$ cat src/rtl/bus_pkg.sv
// Shared bus definitions: command encodings and arbiter FSM states,
// common to the arbiter, the memory controller and the cache blocks.
package bus_pkg;

  localparam int WORD_BITS = 32;

  typedef enum logic [1:0] {
    CMD_NONE      = 2'b00,
    CMD_READ      = 2'b01,
    CMD_UPGRADE   = 2'b10,
    CMD_WRITEBACK = 2'b11
  } bus_cmd_e;

  typedef enum logic [1:0] {
    ST_IDLE  = 2'b00,
    ST_ISSUE = 2'b01,
    ST_WAIT  = 2'b10,
    ST_RESP  = 2'b11
  } arb_state_e;

  // Only reads need a data phase from memory; upgrades and writebacks
  // complete straight after the bus cycle.
  function automatic logic cmd_is_read(input logic [1:0] cmd);
    return cmd == CMD_READ;
  endfunction

endpackage

$ cat src/rtl/bus_arbiter_if.sv
// Bundle of requester, snoop, memory and shared-bus signals around the
// arbiter. The master modport is the arbiter itself (it owns the shared
// bus); the slave modport is the surrounding caches and memory.
interface bus_arbiter_if #(
  parameter int ADDR_BITS  = 8,
  parameter int LINE_WORDS = 4,
  parameter int N_MASTERS  = 4
);
  import bus_pkg::*;

  localparam int LINE_BITS = LINE_WORDS * WORD_BITS;

  logic [N_MASTERS-1:0]           req;
  logic [N_MASTERS*ADDR_BITS-1:0] req_addr;
  logic [N_MASTERS*2-1:0]         req_cmd;
  logic [N_MASTERS*LINE_BITS-1:0] req_wdata;
  logic                           snoop_dirty;
  logic [LINE_BITS-1:0]           snoop_data;
  logic [LINE_BITS-1:0]           mem_rdata;
  logic                           mem_valid;

  logic [N_MASTERS-1:0]           gnt;
  logic [N_MASTERS-1:0]           done;
  logic                           err;
  logic [LINE_BITS-1:0]           resp_data;
  logic                           bus_valid;
  logic [ADDR_BITS-1:0]           bus_addr;
  logic [1:0]                     bus_cmd;
  logic [LINE_BITS-1:0]           bus_wdata;
  logic                           bus_dirty;

  modport master (
    input  req, req_addr, req_cmd, req_wdata,
    input  snoop_dirty, snoop_data, mem_rdata, mem_valid,
    output gnt, done, err, resp_data,
    output bus_valid, bus_addr, bus_cmd, bus_wdata, bus_dirty
  );

  modport slave (
    output req, req_addr, req_cmd, req_wdata,
    output snoop_dirty, snoop_data, mem_rdata, mem_valid,
    input  gnt, done, err, resp_data,
    input  bus_valid, bus_addr, bus_cmd, bus_wdata, bus_dirty
  );

endinterface

$ cat src/rtl/bus_arbiter_rr_picker.sv
// Round-robin selector: scans the request vector starting at ptr and
// wrapping past the top master, returning the first requester one-hot.
module rr_picker #(
  parameter int N     = 4,
  parameter int PTR_W = 2
) (
  input  logic [N-1:0]     req,
  input  logic [PTR_W-1:0] ptr,
  output logic [N-1:0]     winner
);

  logic             found;
  logic [PTR_W-1:0] idx;
  int               pos;

  // First requester at or above ptr (modulo N) wins.
  always_comb begin
    winner = '0;
    found  = 1'b0;
    idx    = '0;
    pos    = 0;
    for (int i = 0; i < N; i++) begin
      pos = int'(ptr) + i;
      if (pos >= N) begin
        pos = pos - N;
      end
      idx = PTR_W'(pos);
      if (!found && req[idx]) begin
        winner[idx] = 1'b1;
        found       = 1'b1;
      end
    end
  end

endmodule

$ cat src/rtl/bus_arbiter.sv
// Snooping-bus arbiter: grants one cache requester at a time, issues its
// command on the shared bus for one cycle, collects the line from a dirty
// snooper or from memory (with a timeout), and pulses done to the owner.
module bus_arbiter
  import bus_pkg::*;
#(
  parameter int ADDR_BITS  = 8,
  parameter int LINE_WORDS = 4,
  parameter int N_MASTERS  = 4,
  parameter int TIMEOUT    = 15
) (
  input logic           clk,
  input logic           rst,
  bus_arbiter_if.master bus
);

  localparam int LINE_BITS = LINE_WORDS * WORD_BITS;
  localparam int PTR_W     = (N_MASTERS > 1) ? $clog2(N_MASTERS) : 1;
  localparam int CNT_W     = $clog2(TIMEOUT + 1);

  arb_state_e               state_q, state_d;
  logic [N_MASTERS-1:0]     gnt_q, gnt_d;
  logic [N_MASTERS-1:0]     done_q, done_d;
  logic                     err_q, err_d;
  logic [LINE_BITS-1:0]     resp_data_q, resp_data_d;
  logic                     bus_valid_q, bus_valid_d;
  logic [ADDR_BITS-1:0]     bus_addr_q, bus_addr_d;
  logic [1:0]               bus_cmd_q, bus_cmd_d;
  logic [LINE_BITS-1:0]     bus_wdata_q, bus_wdata_d;
  logic [PTR_W-1:0]         ptr_q, ptr_d;
  logic [CNT_W-1:0]         wait_cnt_q, wait_cnt_d;

  logic [N_MASTERS-1:0]     winner;
  logic [ADDR_BITS-1:0]     sel_addr;
  logic [1:0]               sel_cmd;
  logic [LINE_BITS-1:0]     sel_wdata;
  logic [PTR_W-1:0]         ptr_next;

  rr_picker #(
    .N     (N_MASTERS),
    .PTR_W (PTR_W)
  ) u_rr_picker (
    .req    (bus.req),
    .ptr    (ptr_q),
    .winner (winner)
  );

  // Mux the winner's request fields and compute the pointer just above it.
  always_comb begin
    sel_addr  = '0;
    sel_cmd   = '0;
    sel_wdata = '0;
    ptr_next  = ptr_q;
    for (int i = 0; i < N_MASTERS; i++) begin
      if (winner[i]) begin
        sel_addr  = bus.req_addr[i*ADDR_BITS +: ADDR_BITS];
        sel_cmd   = bus.req_cmd[i*2 +: 2];
        sel_wdata = bus.req_wdata[i*LINE_BITS +: LINE_BITS];
        ptr_next  = (i == N_MASTERS - 1) ? '0 : PTR_W'(i + 1);
      end
    end
  end

  // Transaction FSM: grant in IDLE, one bus cycle in ISSUE, data phase in WAIT, done pulse in RESP.
  always_comb begin
    state_d     = state_q;
    gnt_d       = gnt_q;
    done_d      = '0;
    err_d       = 1'b0;
    resp_data_d = resp_data_q;
    bus_valid_d = 1'b0;
    bus_addr_d  = bus_addr_q;
    bus_cmd_d   = bus_cmd_q;
    bus_wdata_d = bus_wdata_q;
    ptr_d       = ptr_q;
    wait_cnt_d  = wait_cnt_q;
    unique case (state_q)
      ST_IDLE: begin
        if (|bus.req) begin
          state_d     = ST_ISSUE;
          gnt_d       = winner;
          bus_valid_d = 1'b1;
          bus_addr_d  = sel_addr;
          bus_cmd_d   = sel_cmd;
          bus_wdata_d = sel_wdata;
          ptr_d       = ptr_next;
        end
      end
      ST_ISSUE: begin
        if (cmd_is_read(bus_cmd_q)) begin
          if (bus.snoop_dirty) begin
            resp_data_d = bus.snoop_data;
            done_d      = gnt_q;
            state_d     = ST_RESP;
          end else begin
            wait_cnt_d = '0;
            state_d    = ST_WAIT;
          end
        end else begin
          done_d  = gnt_q;
          state_d = ST_RESP;
        end
      end
      ST_WAIT: begin
        if (bus.mem_valid) begin
          resp_data_d = bus.mem_rdata;
          done_d      = gnt_q;
          state_d     = ST_RESP;
        end else if (wait_cnt_q == CNT_W'(TIMEOUT - 1)) begin
          resp_data_d = '0;
          err_d       = 1'b1;
          done_d      = gnt_q;
          state_d     = ST_RESP;
        end else begin
          wait_cnt_d = wait_cnt_q + 1'b1;
        end
      end
      ST_RESP: begin
        gnt_d   = '0;
        state_d = ST_IDLE;
      end
      default: begin
        gnt_d   = '0;
        state_d = ST_IDLE;
      end
    endcase
  end

  // State and registered outputs; reset abandons any transaction in flight.
  always_ff @(posedge clk or negedge rst) begin
    if (!rst) begin
      state_q     <= ST_IDLE;
      gnt_q       <= '0;
      done_q      <= '0;
      err_q       <= 1'b0;
      resp_data_q <= '0;
      bus_valid_q <= 1'b0;
      bus_addr_q  <= '0;
      bus_cmd_q   <= '0;
      bus_wdata_q <= '0;
      ptr_q       <= '0;
      wait_cnt_q  <= '0;
    end else begin
      state_q     <= state_d;
      gnt_q       <= gnt_d;
      done_q      <= done_d;
      err_q       <= err_d;
      resp_data_q <= resp_data_d;
      bus_valid_q <= bus_valid_d;
      bus_addr_q  <= bus_addr_d;
      bus_cmd_q   <= bus_cmd_d;
      bus_wdata_q <= bus_wdata_d;
      ptr_q       <= ptr_d;
      wait_cnt_q  <= wait_cnt_d;
    end
  end

  assign bus.gnt       = gnt_q;
  assign bus.done      = done_q;
  assign bus.err       = err_q;
  assign bus.resp_data = resp_data_q;
  assign bus.bus_valid = bus_valid_q;
  assign bus.bus_addr  = bus_addr_q;
  assign bus.bus_cmd   = bus_cmd_q;
  assign bus.bus_wdata = bus_wdata_q;
  assign bus.bus_dirty = bus_valid_q & bus.snoop_dirty;

endmodule

$ cat src/flat_wrapper.sv
// flat-port wrapper written by rule: the top's interface ports become plain ports
module bus_arbiter_flat import bus_pkg::*;
#(
  parameter int ADDR_BITS  = 8,
  parameter int LINE_WORDS = 4,
  parameter int N_MASTERS  = 4,
  parameter int TIMEOUT    = 15
)
  (clk, rst, bus_req, bus_req_addr, bus_req_cmd, bus_req_wdata, bus_snoop_dirty, bus_snoop_data, bus_mem_rdata, bus_mem_valid, bus_gnt, bus_done, bus_err, bus_resp_data, bus_bus_valid, bus_bus_addr, bus_bus_cmd, bus_bus_wdata, bus_bus_dirty);
  bus_arbiter_if #(.ADDR_BITS(ADDR_BITS), .LINE_WORDS(LINE_WORDS), .N_MASTERS(N_MASTERS)) bus_i ();
  input logic clk;
  input logic rst;
  input wire logic [$bits(bus_i.req)-1:0] bus_req;
  input wire logic [$bits(bus_i.req_addr)-1:0] bus_req_addr;
  input wire logic [$bits(bus_i.req_cmd)-1:0] bus_req_cmd;
  input wire logic [$bits(bus_i.req_wdata)-1:0] bus_req_wdata;
  input wire logic [$bits(bus_i.snoop_dirty)-1:0] bus_snoop_dirty;
  input wire logic [$bits(bus_i.snoop_data)-1:0] bus_snoop_data;
  input wire logic [$bits(bus_i.mem_rdata)-1:0] bus_mem_rdata;
  input wire logic [$bits(bus_i.mem_valid)-1:0] bus_mem_valid;
  output wire logic [$bits(bus_i.gnt)-1:0] bus_gnt;
  output wire logic [$bits(bus_i.done)-1:0] bus_done;
  output wire logic [$bits(bus_i.err)-1:0] bus_err;
  output wire logic [$bits(bus_i.resp_data)-1:0] bus_resp_data;
  output wire logic [$bits(bus_i.bus_valid)-1:0] bus_bus_valid;
  output wire logic [$bits(bus_i.bus_addr)-1:0] bus_bus_addr;
  output wire logic [$bits(bus_i.bus_cmd)-1:0] bus_bus_cmd;
  output wire logic [$bits(bus_i.bus_wdata)-1:0] bus_bus_wdata;
  output wire logic [$bits(bus_i.bus_dirty)-1:0] bus_bus_dirty;
  assign bus_i.req = bus_req;
  assign bus_i.req_addr = bus_req_addr;
  assign bus_i.req_cmd = bus_req_cmd;
  assign bus_i.req_wdata = bus_req_wdata;
  assign bus_i.snoop_dirty = bus_snoop_dirty;
  assign bus_i.snoop_data = bus_snoop_data;
  assign bus_i.mem_rdata = bus_mem_rdata;
  assign bus_i.mem_valid = bus_mem_valid;
  assign bus_gnt = bus_i.gnt;
  assign bus_done = bus_i.done;
  assign bus_err = bus_i.err;
  assign bus_resp_data = bus_i.resp_data;
  assign bus_bus_valid = bus_i.bus_valid;
  assign bus_bus_addr = bus_i.bus_addr;
  assign bus_bus_cmd = bus_i.bus_cmd;
  assign bus_bus_wdata = bus_i.bus_wdata;
  assign bus_bus_dirty = bus_i.bus_dirty;
  bus_arbiter #(.ADDR_BITS(ADDR_BITS), .LINE_WORDS(LINE_WORDS), .N_MASTERS(N_MASTERS), .TIMEOUT(TIMEOUT)) u_core (.clk(clk), .rst(rst), .bus(bus_i));
endmodule
$ cat config.mk
export PLATFORM = asap7
export DESIGN_NAME = bus_arbiter_flat
export DESIGN_NICKNAME = d
export VERILOG_FILES = /design/src/rtl/bus_pkg.sv /design/src/rtl/bus_arbiter_if.sv /design/src/rtl/bus_arbiter_rr_picker.sv /design/src/rtl/bus_arbiter.sv /design/src/flat_wrapper.sv
export SDC_FILE = /design/constraint.sdc
export NUM_CORES = 1
export LEC_CHECK = 0
export ABC_AREA = 1
export BUFFER_PORTS_ARGS = -buffer_cell BUFx2_ASAP7_75t_R
export CORE_AREA = 1 1 36.3 36.5
export CORNER = BC
export DETAILED_ROUTE_END_ITERATION = 10
export DIE_AREA = 0 0 37.3 37.5
export GPL_ROUTABILITY_DRIVEN = 0
export GPL_TIMING_DRIVEN = 1
export PLACE_DENSITY_LB_ADDON = 0.15
export SLEW_MARGIN = 15
export SYNTH_ARGS = -nofsm -noshare
export SYNTH_HDL_FRONTEND = slang
export SYNTH_SLANG_ARGS = --single-unit
$ cat constraint.sdc
# times in ps, capacitances in fF
create_clock -name clk -period 370 [get_ports clk]
set_clock_uncertainty 20 [all_clocks]
set_input_delay 18.5 -clock clk [delete_from_list [all_inputs] [get_ports clk]]
set_output_delay 18.5 -clock clk [all_outputs]
set_load 1 [all_outputs]
==> impl_metrics.ini, run 1 <==
[global_routing]
first_global_vias = 30800
grt_max_degree = 103
grt_use_total_pct = 10.4
grt_pass1_wl_mm = 18.0
gr-total-overflow = 0

[detailed_routing]
wl_mm = 13.6
drtPass1Iterations = 4
drc = 0
drtIter0Drc = 438
avgRoutedWirePerCell_um = 1.96
ant_nets = 0
vias_per_cell = 5.55
vias = 38400

[finish]
drive_above_1_share_pct = 52.9
finish.utilization_pct = 47.2
antenna_cells = 0
nets = 7406
fill_cells = 6961
area_growth_pct = 80.2

[sta]
timing.fmax_mhz = 2810
period_needed_ps = 356
worst_pin_slew_ps = 285
hold_viol = 139
timing.hold.ws_ps = -39.3
report.final.slew_viol_count = 0
fin_crit_sh_pct = 96.1
slew_headroom_pct = 10.9
setup_ws_ps = 14.5
setup_viol = 0

[min_path]
hold_class = primary input to register
min_to = u_core.bus.bus_wdata[98]$_DFFE_PN0P_
hold_depth = 6
worstHoldStart = bus_req_wdata[354]

[synth]
yosysMostFrequentCell = NOR2x1
postSynthCellCount = 3159
synth_seq_cells = 284
yosysWarnings = 1
synthTopCellsByCount = 977 x NOR2x1, 850 x INVx1, 284 x DFFASRHQNx1
async_reset_ff_share_pct = 100
synth.avg_cell_area_um2 = 0.103
synth.area.top_cells = DFFASRHQNx1 33%, NOR2x1 26%, INVx1 11%, AO21x1 7.0%, OAI21x1 5.4%
synth_top_area_share_pct = 33.0
synth_flop_cell = DFFASRHQNx1
netlist-cell-type-count = 23
synth.largest_area_cell = DFFASRHQNx1
seq_area_frac_synth_pct = 33.0
syn_area_um2 = 327

[setup_path]
required_ps = 413
critPathKind = register to register
reg2reg_depth = 14
r2r_slack_ps = 14
start_kind = register
crit_fanout = 51
cp_data_arrival_time_ps = 399
r2r_end = u_core.bus.bus_wdata[103]$_DFFE_PN0P_
endpoint_kind = register
r2r-start = u_core.ptr_q[1]$_DFFE_PN0P_

[die]
floorplan.rows = 131
initial_core_util_pct = 26.2
fp.dieW_um = 37.3
fp.dieH_um = 37.5
fp.dieArea_um2 = 1400
core_um2 = 1250
io_pins = 1093

[placement]
io_buffer_count = 1092
post-dp-hpwl_mm = 10.0
pre_cts_slack_ps = -12.1

[clock_tree]
cts-buffers-inserted = 18
cts_buffer_depth = 3
h-tree-depth = 1
clkTransAtPathRegs_ps = 16
cts_sinks = 284
cts_tree = built
clk_latency_ps = 72
cts-root-buf = BUFx8

[pwr]
p_leak_nw = 315
ir_worst_vdd_mv = 9.83
powerDensity_nw_per_um2 = 21900
finalPower_mw = 12.9

[flow_run]
max-cap-violations = 0

[outcome]
violations = hold timing
status = finished with violations
## layout by cell type, fill, tap and decap left out, types with 3 or more instances in the layout
master and count:
AND3x1 130, BUFx16f 15, OR2x2 4, TIEHIx1 284
NAND2x1 155, DFFASRHQNx1 284, AO21x1 262, INVx1 849
NOR3x2 4, BUFx8 7, BUFx2 3211, BUFx24 3
OAI21x1 151, AND2x2 147, NOR3x1 8, CKINVDCx5p33 4
BUFx6f 31, NOR2x1 976, AOI21x1 8, BUFx3 46
INVx4 4
## how the worst max path moves through the flow
| stage | slack (ps) | startpoint | endpoint |
|---|---|---|---|
| finish | 14 | u_core.ptr_q[1]$_DFFE_PN0P_ | u_core.bus.bus_wdata[103]$_DFFE_PN0P_ |
| global route | -0.6 | u_core.ptr_q[1]$_DFFE_PN0P_ | u_core.bus.bus_wdata[50]$_DFFE_PN0P_ |
| CTS | 4 | u_core.ptr_q[0]$_DFFE_PN0P_ | u_core.bus.bus_addr[0]$_DFFE_PN0P_ |
| detailed placement | -12 | u_core.ptr_q[0]$_DFFE_PN0P_ | u_core.bus.bus_wdata[96]$_DFFE_PN0P_ |
| global placement | -10 | u_core.ptr_q[0]$_DFFE_PN0P_ | u_core.bus.bus_wdata[92]$_DFFE_PN0P_ |
| floorplan | 51 | u_core.ptr_q[1]$_DFFE_PN0P_ | u_core.bus.bus_addr[7]$_DFFE_PN0P_ |
## worst max-delay path, stage by stage, from the launching register on
cell and delay (ps):
DFFASRHQNx1 49, INVx1 23, OAI21x1 15, NOR2x1 11
NOR2x1 14, OAI21x1 12, BUFx6f 19, NOR3x1 15
NOR3x2 15, NAND2x1 19, OAI21x1 11, BUFx6f 17
BUFx24 22, NAND2x1 29, OAI21x1 11
## state kept, by name (all words and copies together) (netlist names)
register / flops
u_core.bus.gnt: 4
u_core.bus.done: 4
u_core.bus.bus_valid: 1
u_core.state_q: 2
u_core.ptr_q: 2
u_core.wait_cnt_q: 4
u_core.bus.bus_wdata: 128
u_core.bus.err: 1
u_core.bus.bus_addr: 8
u_core.bus.resp_data: 128
u_core.bus.bus_cmd: 2
## through the flow
stage	cell area, µm²	cells	TNS, ps
global route	589	6930	-0.647
global placement	425	4771	-297
floorplan	339	3442	0
finish	589	6930	0
CTS	504	5769	0
detailed placement	425	4771	-393
## logic make-up after synthesis
family / count (synthesis) / share of synthesized area [%]
AND/OR/NAND/NOR: 1429 / 38.6
buffers and inverters: 1017 / 15.5
AO/OA/AOI/OAI: 426 / 12.9
flip-flops: 284 / 33.0
XOR/XNOR: 2 / 0.0982
other: 1 / 0.0134
## area by class of cell
class	count	area (µm²)	area share, %
clock inverter	9	2.01	0.342
tie	284	12.4	2.11
inverter	852	37.3	6.34
clock buffer	23	6.33	1.08
timing repair buffer	3293	244	41.5
tap	328	9.56	1.63
multi-input combinational	1857	169	28.7
sequential	284	108	18.3
## repair_timing
item | in CTS | in global routing
setup buffers | 2 | 4
setup endpoints to repair | 125 | 97
hold endpoints to repair | 538 | 275
pin swaps | 1 | 1
hold buffers | 964 | 1157
## metal layers
metal  GRT usage (%)  up-vias  wire [µm]
M1                 -    15600          -
M2              22.7    19600       4900
M3              19.3     2541       6080
M4              5.72      632       1770
M5              3.96        2        834
M6                 0        0          0
M7                 0        -          0
## power by group
group / switching [mW] / leakage, nW / internal, mW
Combinational: 5.11 / 276 / 4.60
Sequential: 0.271 / 32.0 / 1.90
Clock: 0.478 / 7.10 / 0.504
No activity file was read; power rests on OpenSTA's default activity.
==> inputs of run 2 (changes only) <==
--- a/config.mk
+++ b/config.mk
@@ -5,12 +5,11 @@
 export SDC_FILE = /design/constraint.sdc
 export NUM_CORES = 1
 export LEC_CHECK = 0
-export ABC_AREA = 1
 export BUFFER_PORTS_ARGS = -buffer_cell BUFx2_ASAP7_75t_R
-export CORE_AREA = 1 1 36.3 36.5
+export CORE_AREA = 1 1 36.8 37
 export CORNER = BC
 export DETAILED_ROUTE_END_ITERATION = 10
-export DIE_AREA = 0 0 37.3 37.5
+export DIE_AREA = 0 0 37.8 38
 export GPL_ROUTABILITY_DRIVEN = 0
 export GPL_TIMING_DRIVEN = 1
 export PLACE_DENSITY_LB_ADDON = 0.15
==> run 2 against run 1 <==
The run still ends with hold timing unresolved. Power decreased by 20%. Die area increased by 2.7%. Combinational power decreased by 30%. Sequential power increased by 15%. Maximum frequency decreased by 1.7%. Critical endpoint is now u_core.bus.bus_wdata[100]$_DFFE_PN0P_. Largest power group unchanged.
==> impl_metrics.ini, run 2 <==
[sta]
hold_viol = 175
report.final.slew_viol_count = 0
timing.fmax_mhz = 2770
fin_crit_sh_pct = 97.7
period_needed_ps = 362
setup_viol = 0
rsz0062_at_grt = false
setup_ws_ps = 8.34
timing.hold.ws_ps = -34.3
slew_headroom_pct = 29.4
tns_ps = 0
worst_pin_slew_ps = 226

[finish]
drive_above_1_share_pct = 59.0
nets = 5936
register_area_um2 = 108
final_common_cell = BUFx2
multi_input_area_um2 = 112
fill_cells = 7347
antenna_cells = 0
area_growth_pct = 84.8
final_area_um2 = 490
mostFrequentLayoutCells = 2768 x BUFx2, 704 x INVx1, 284 x DFFASRHQNx1, 284 x TIEHIx1, 264 x AO21x1

[setup_path]
start_kind = register
cp_slowest_cell = DFFASRHQNx1
crit_top_cell = BUFx2
cp_data_arrival_time_ps = 397
cpPeakStageDelay_ps = 62
crit_fanout = 40
critPathTopFamily = buffers and inverters
required_ps = 405
cp_num_buf_inv = 5
critPathKind = register to register
cp-startpoint = u_core.state_q[0]$_DFFE_PN0P_
r2r-start = u_core.state_q[0]$_DFFE_PN0P_
endpoint_kind = register
cp_cell_sequence = AND2x2 -> NAND2x2 -> BUFx24 -> AOI21x1 -> BUFx2 -> AOI22x1 -> BUFx2 -> BUFx2 -> BUFx2

[synth]
synth_top_area_share_pct = 40.6
yosysMostFrequentCell = INVx1
synthTopCellsByCount = 704 x INVx1, 284 x DFFASRHQNx1, 264 x AO21x1
synth_flop_cell = DFFASRHQNx1
synth.largest_area_cell = DFFASRHQNx1
async_reset_ff_share_pct = 100
postSynthCellCount = 2147
synth_comb_area_leader = compound AO/OA/AOI/OAI gates
syn_area_um2 = 265
synth_simple_gate_area_share_pct = 9.80
synth.avg_cell_area_um2 = 0.124
netlist-cell-type-count = 32
synth_compound_area_share_pct = 32.5
yosys.area_share.xor_xnor_pct = 0
synth_fa_ha_area_share_pct = 0
synth.area.top_cells = DFFASRHQNx1 41%, INVx1 12%, OA222x2 9.1%, AO21x1 8.7%, AOI22x1 7.6%
synth_seq_cells = 284
yosysWarnings = 1
seq_area_frac_synth_pct = 40.6

[global_routing]
first_global_vias = 27300
grt_pass1_wl_mm = 17.7
grt_max_degree = 83
gr-total-overflow = 0
grt_use_total_pct = 10.3

[die]
fp.dieArea_um2 = 1440
core_um2 = 1280
floorplan.rows = 133
fp.dieW_um = 37.8
fp.dieH_um = 38
io_pins = 1093
initial_core_util_pct = 20.7

[clock_tree]
hold_buffers = 761
clkTransAtPathRegs_ps = 14
cts_buffer_depth = 3
h-tree-depth = 1
cts_sinks = 284
clk_latency_ps = 72
post-cts-setup-buffer-count = 0
cts_tree = built
cts-root-buf = BUFx8
cts-buffers-inserted = 19

[pwr]
p_leak_nw = 241
ir_worst_vdd_mv = 6.33
powerDensity_nw_per_um2 = 21000

[detailed_routing]
vias = 33400
avgRoutedWirePerCell_um = 2.44
wl_mm = 13.3
drc = 0
vias_per_cell = 6.12
ant_nets = 0
drtPass1Iterations = 4
drtIter0Drc = 654

[placement]
post-dp-hpwl_mm = 10.2
place_area_um2 = 360
pre_cts_slack_ps = 78.4
io_buffer_count = 1092

[flow_run]
max-cap-violations = 0

[outcome]
violations = hold timing
status = finished with violations

[min_path]
worstHoldStart = bus_req_wdata[427]
hold_class = primary input to register
run 2: cell count changes after synthesis, sizes merged, moves of 11 or more:
cell   delta
NOR3     -11
OAI21   -151
INV     -148
OA222   +138
AOI21   +132
NAND2   -151
AOI22   +138
AND2    -143
NOR2    -840
run 2: routing by layer:
metal | track usage [%] | vias to the layer above | wire (µm)
M7 | 0.0463 | - | 7
M6 | 0 | 2 | 1
M4 | 6.33 | 689 | 1860
M5 | 5.54 | 14 | 1180
M1 | - | 12700 | -
M3 | 17.4 | 2360 | 5520
M2 | 22.1 | 17700 | 4750
run 2: worst register-to-register path: stages, from the launching register on:
cell	delay [ps]
DFFASRHQNx1	62
AND2x2	32
NAND2x2	53
BUFx24	48
AOI21x1	62
BUFx2	20
AOI22x1	9
BUFx2	18
BUFx2	12
BUFx2	12
run 2: worst paths after layout:
path	slack [ps]	cells after the start	endpoint
min in group asynchronous	3	6	u_core.bus.resp_data[120]$_DFFE_PN0P_
worst min register to register	19	1	u_core.bus.done[1]$_DFF_PN0_
worst min-delay path	-34	5	u_core.bus.bus_wdata[43]$_DFFE_PN0P_
worst max-delay path	8	9	u_core.bus.bus_wdata[100]$_DFFE_PN0P_
max in group asynchronous	237	7	u_core.bus.bus_wdata[22]$_DFFE_PN0P_
worst max register to register	8	9	u_core.bus.bus_wdata[100]$_DFFE_PN0P_
run 2: report_power, final:
group | leakage [nW] | internal [mW] | total (mW) | switching [mW]
Clock | 7.15 | 0.536 | 1.00 | 0.466
Sequential | 33.2 | 2.02 | 2.50 | 0.474
Combinational | 201 | 3.86 | 6.79 | 2.93
Total | 241 | 6.42 | 10.3 | 3.87
run 2: stage by stage:
step / cells / power [mW] / hold WS, ps / utilization, %
final: 5463 / 10.3 / -34.3 / 38.2
after detailed placement: 3755 / 6.93 / 7.88 / 28.1
after CTS: 4547 / 8.99 / -51.0 / 33.0
after global routing: 5463 / 10.7 / -37.2 / 38.2
after floorplan: 2430 / 5.55 / -18.4 / -
after global placement: 3755 / 6.93 / 2.57 / 28.1
run 2: final cells by class:
| cell class | count | area share, % |
|---|---|---|
| clock inverters | 4 | 0.0684 |
| flip-flops and latches | 284 | 22.0 |
| clock buffers | 27 | 1.43 |
| inverters | 704 | 6.28 |
| well taps | 333 | 1.98 |
| repair buffers | 2834 | 42.8 |
| multi-input cells | 993 | 22.9 |
| tie cells | 284 | 2.53 |
run 2: cell families (layout without fill, tap and decap cells):
family,Yosys count,after routing
other,1,284
DFF,284,284
AOI/OAI and AO/OA,698,698
buffers and inverters,869,3569
and+or+nand+nor,295,295
==> inputs of run 3 (changes only) <==
--- a/config.mk
+++ b/config.mk
@@ -12,6 +12,7 @@
 export DIE_AREA = 0 0 37.8 38
 export GPL_ROUTABILITY_DRIVEN = 0
 export GPL_TIMING_DRIVEN = 1
+export HOLD_SLACK_MARGIN = 15.0
 export PLACE_DENSITY_LB_ADDON = 0.15
 export SLEW_MARGIN = 15
 export SYNTH_ARGS = -nofsm -noshare
==> run 3 against run 2 <==
The run still ends with hold timing unresolved. Combinational power is essentially flat. Power about the same. Maximum frequency decreased by 0.14%. Largest power group unchanged. Sequential power is essentially flat. Global-route usage hardly changed. Wire length is essentially flat. Largest cell class unchanged. Worst hold slack better by 0.12 ps. Non-clock buffer count down 3. Utilization barely moved. Worst setup slack worse by 0.50 ps.
==> impl_metrics.ini, run 3 (same netlist as run 2, synthesis figures left out) <==
[clock_tree]
hold_buffers = 760
cts_buffer_depth = 3
h-tree-depth = 1
cts-root-buf = BUFx8
cts-buffers-inserted = 19
clkTransAtPathRegs_ps = 14
cts_tree = built
post-cts-setup-buffer-count = 0
cts_sinks = 284
clk_latency_ps = 72

[sta]
worst_pin_slew_ps = 231
setup_viol = 0
timing.fmax_mhz = 2760
report.final.slew_viol_count = 0
tns_ps = 0
hold_viol = 176
rsz0062_at_grt = false
setup_ws_ps = 7.85
fin_crit_sh_pct = 97.9
period_needed_ps = 362
timing.hold.ws_ps = -34.2
slew_headroom_pct = 27.8

[placement]
post-dp-hpwl_mm = 10.2
pre_cts_slack_ps = 78.4
io_buffer_count = 1092

[detailed_routing]
vias = 33500
drtIter0Drc = 625
vias_per_cell = 6.13
ant_nets = 0
avgRoutedWirePerCell_um = 2.44
drtPass1Iterations = 4
drc = 0
wl_mm = 13.3

[die]
initial_core_util_pct = 20.7
fp.dieW_um = 37.8
floorplan.rows = 133
fp.dieH_um = 38
fp.dieArea_um2 = 1440
core_um2 = 1280
io_pins = 1093

[setup_path]
endpoint_kind = register
start_kind = register
crit_top_cell = BUFx2
cp_data_arrival_time_ps = 397
cp_slowest_cell = DFFASRHQNx1
cpPeakStageDelay_ps = 62
critPathKind = register to register
cp_cell_sequence = AND2x2 -> NAND2x2 -> BUFx24 -> AOI21x1 -> BUFx2 -> AOI22x1 -> BUFx2 -> BUFx2 -> BUFx2
required_ps = 405
reg2reg_depth = 9
r2r_slack_ps = 8
crit_fanout = 40

[min_path]
hold_class = primary input to register
hold_depth = 5

[global_routing]
grt_use_total_pct = 10.3
first_global_vias = 27300
grt_pass1_wl_mm = 17.7
gr-total-overflow = 0
grt_max_degree = 83

[pwr]
p_leak_nw = 241
powerDensity_nw_per_um2 = 21000
ir_worst_vdd_mv = 6.33

[finish]
mostFrequentLayoutCells = 2765 x BUFx2, 704 x INVx1, 284 x DFFASRHQNx1, 284 x TIEHIx1, 264 x AO21x1
final_common_cell = BUFx2
area_growth_pct = 84.7
nets = 5933
drive_above_1_share_pct = 58.9
antenna_cells = 0

[flow_run]
max-cap-violations = 0

[outcome]
status = finished with violations
violations = hold timing
-- run 3: metrics by stage --
step | power (mW) | area, µm² | utilization, % | std cells | hold slack [ps]
global placement | 6.93 | 360 | 28.1 | 3755 | 2.57
CTS | 8.99 | 423 | 33.0 | 4546 | -51.1
detailed placement | 6.93 | 360 | 28.1 | 3755 | 7.88
finish | 10.3 | 490 | 38.2 | 5460 | -34.2
floorplan | 5.55 | 278 | - | 2430 | -18.4
global route | 10.7 | 490 | 38.2 | 5460 | -37.2
-- run 3: per-layer routing --
layer | GRT usage, % | wire, µm | up-vias
M1 | - | - | 12700
M2 | 22.1 | 4750 | 17800
M3 | 17.4 | 5520 | 2346
M4 | 6.33 | 1860 | 680
M5 | 5.54 | 1170 | 16
M6 | 0 | 1 | 4
M7 | 0.0463 | 7 | -
-- run 3: path summary, 6_finish.rpt --
| path | start | end |
|---|---|---|
| worst max register to register | u_core.state_q[0]$_DFFE_PN0P_ | u_core.bus.bus_wdata[100]$_DFFE_PN0P_ |
| min in group asynchronous | rst | u_core.bus.err$_DFF_PN0_ |
| worst min-delay path | bus_req_wdata[427] | u_core.bus.bus_wdata[43]$_DFFE_PN0P_ |
| max in group asynchronous | rst | u_core.bus.bus_wdata[22]$_DFFE_PN0P_ |
| worst min register to register | u_core.bus.gnt[1]$_DFFE_PN0P_ | u_core.bus.done[1]$_DFF_PN0_ |
| worst max-delay path | u_core.state_q[0]$_DFFE_PN0P_ | u_core.bus.bus_wdata[100]$_DFFE_PN0P_ |
-- run 3: final cells by class --
type / instances / area (µm²)
tie cells: 284 / 12.4
fillers: 7347 / 794
repair buffers: 2831 / 210
flip-flops and latches: 284 / 108
well taps: 333 / 9.71
clock buffers: 27 / 7.03
inverters: 704 / 30.8
clock inverters: 4 / 0.335
multi-input cells: 993 / 112
-- run 3: power by group --
group	switching (mW)	internal [mW]	leakage, nW
Clock	0.467	0.536	7.15
Sequential	0.474	2.02	33.2
Combinational	2.93	3.86	201
Total	3.87	6.42	241
-- run 3: worst max-delay path: cells and delay by family, from the launching register on --
family | cells | cell delay (ps)
AO/OA/AOI/OAI | 2 | 26
buffers and inverters | 5 | 100
flip-flops | 1 | 62
AND/OR/NAND/NOR | 2 | 83
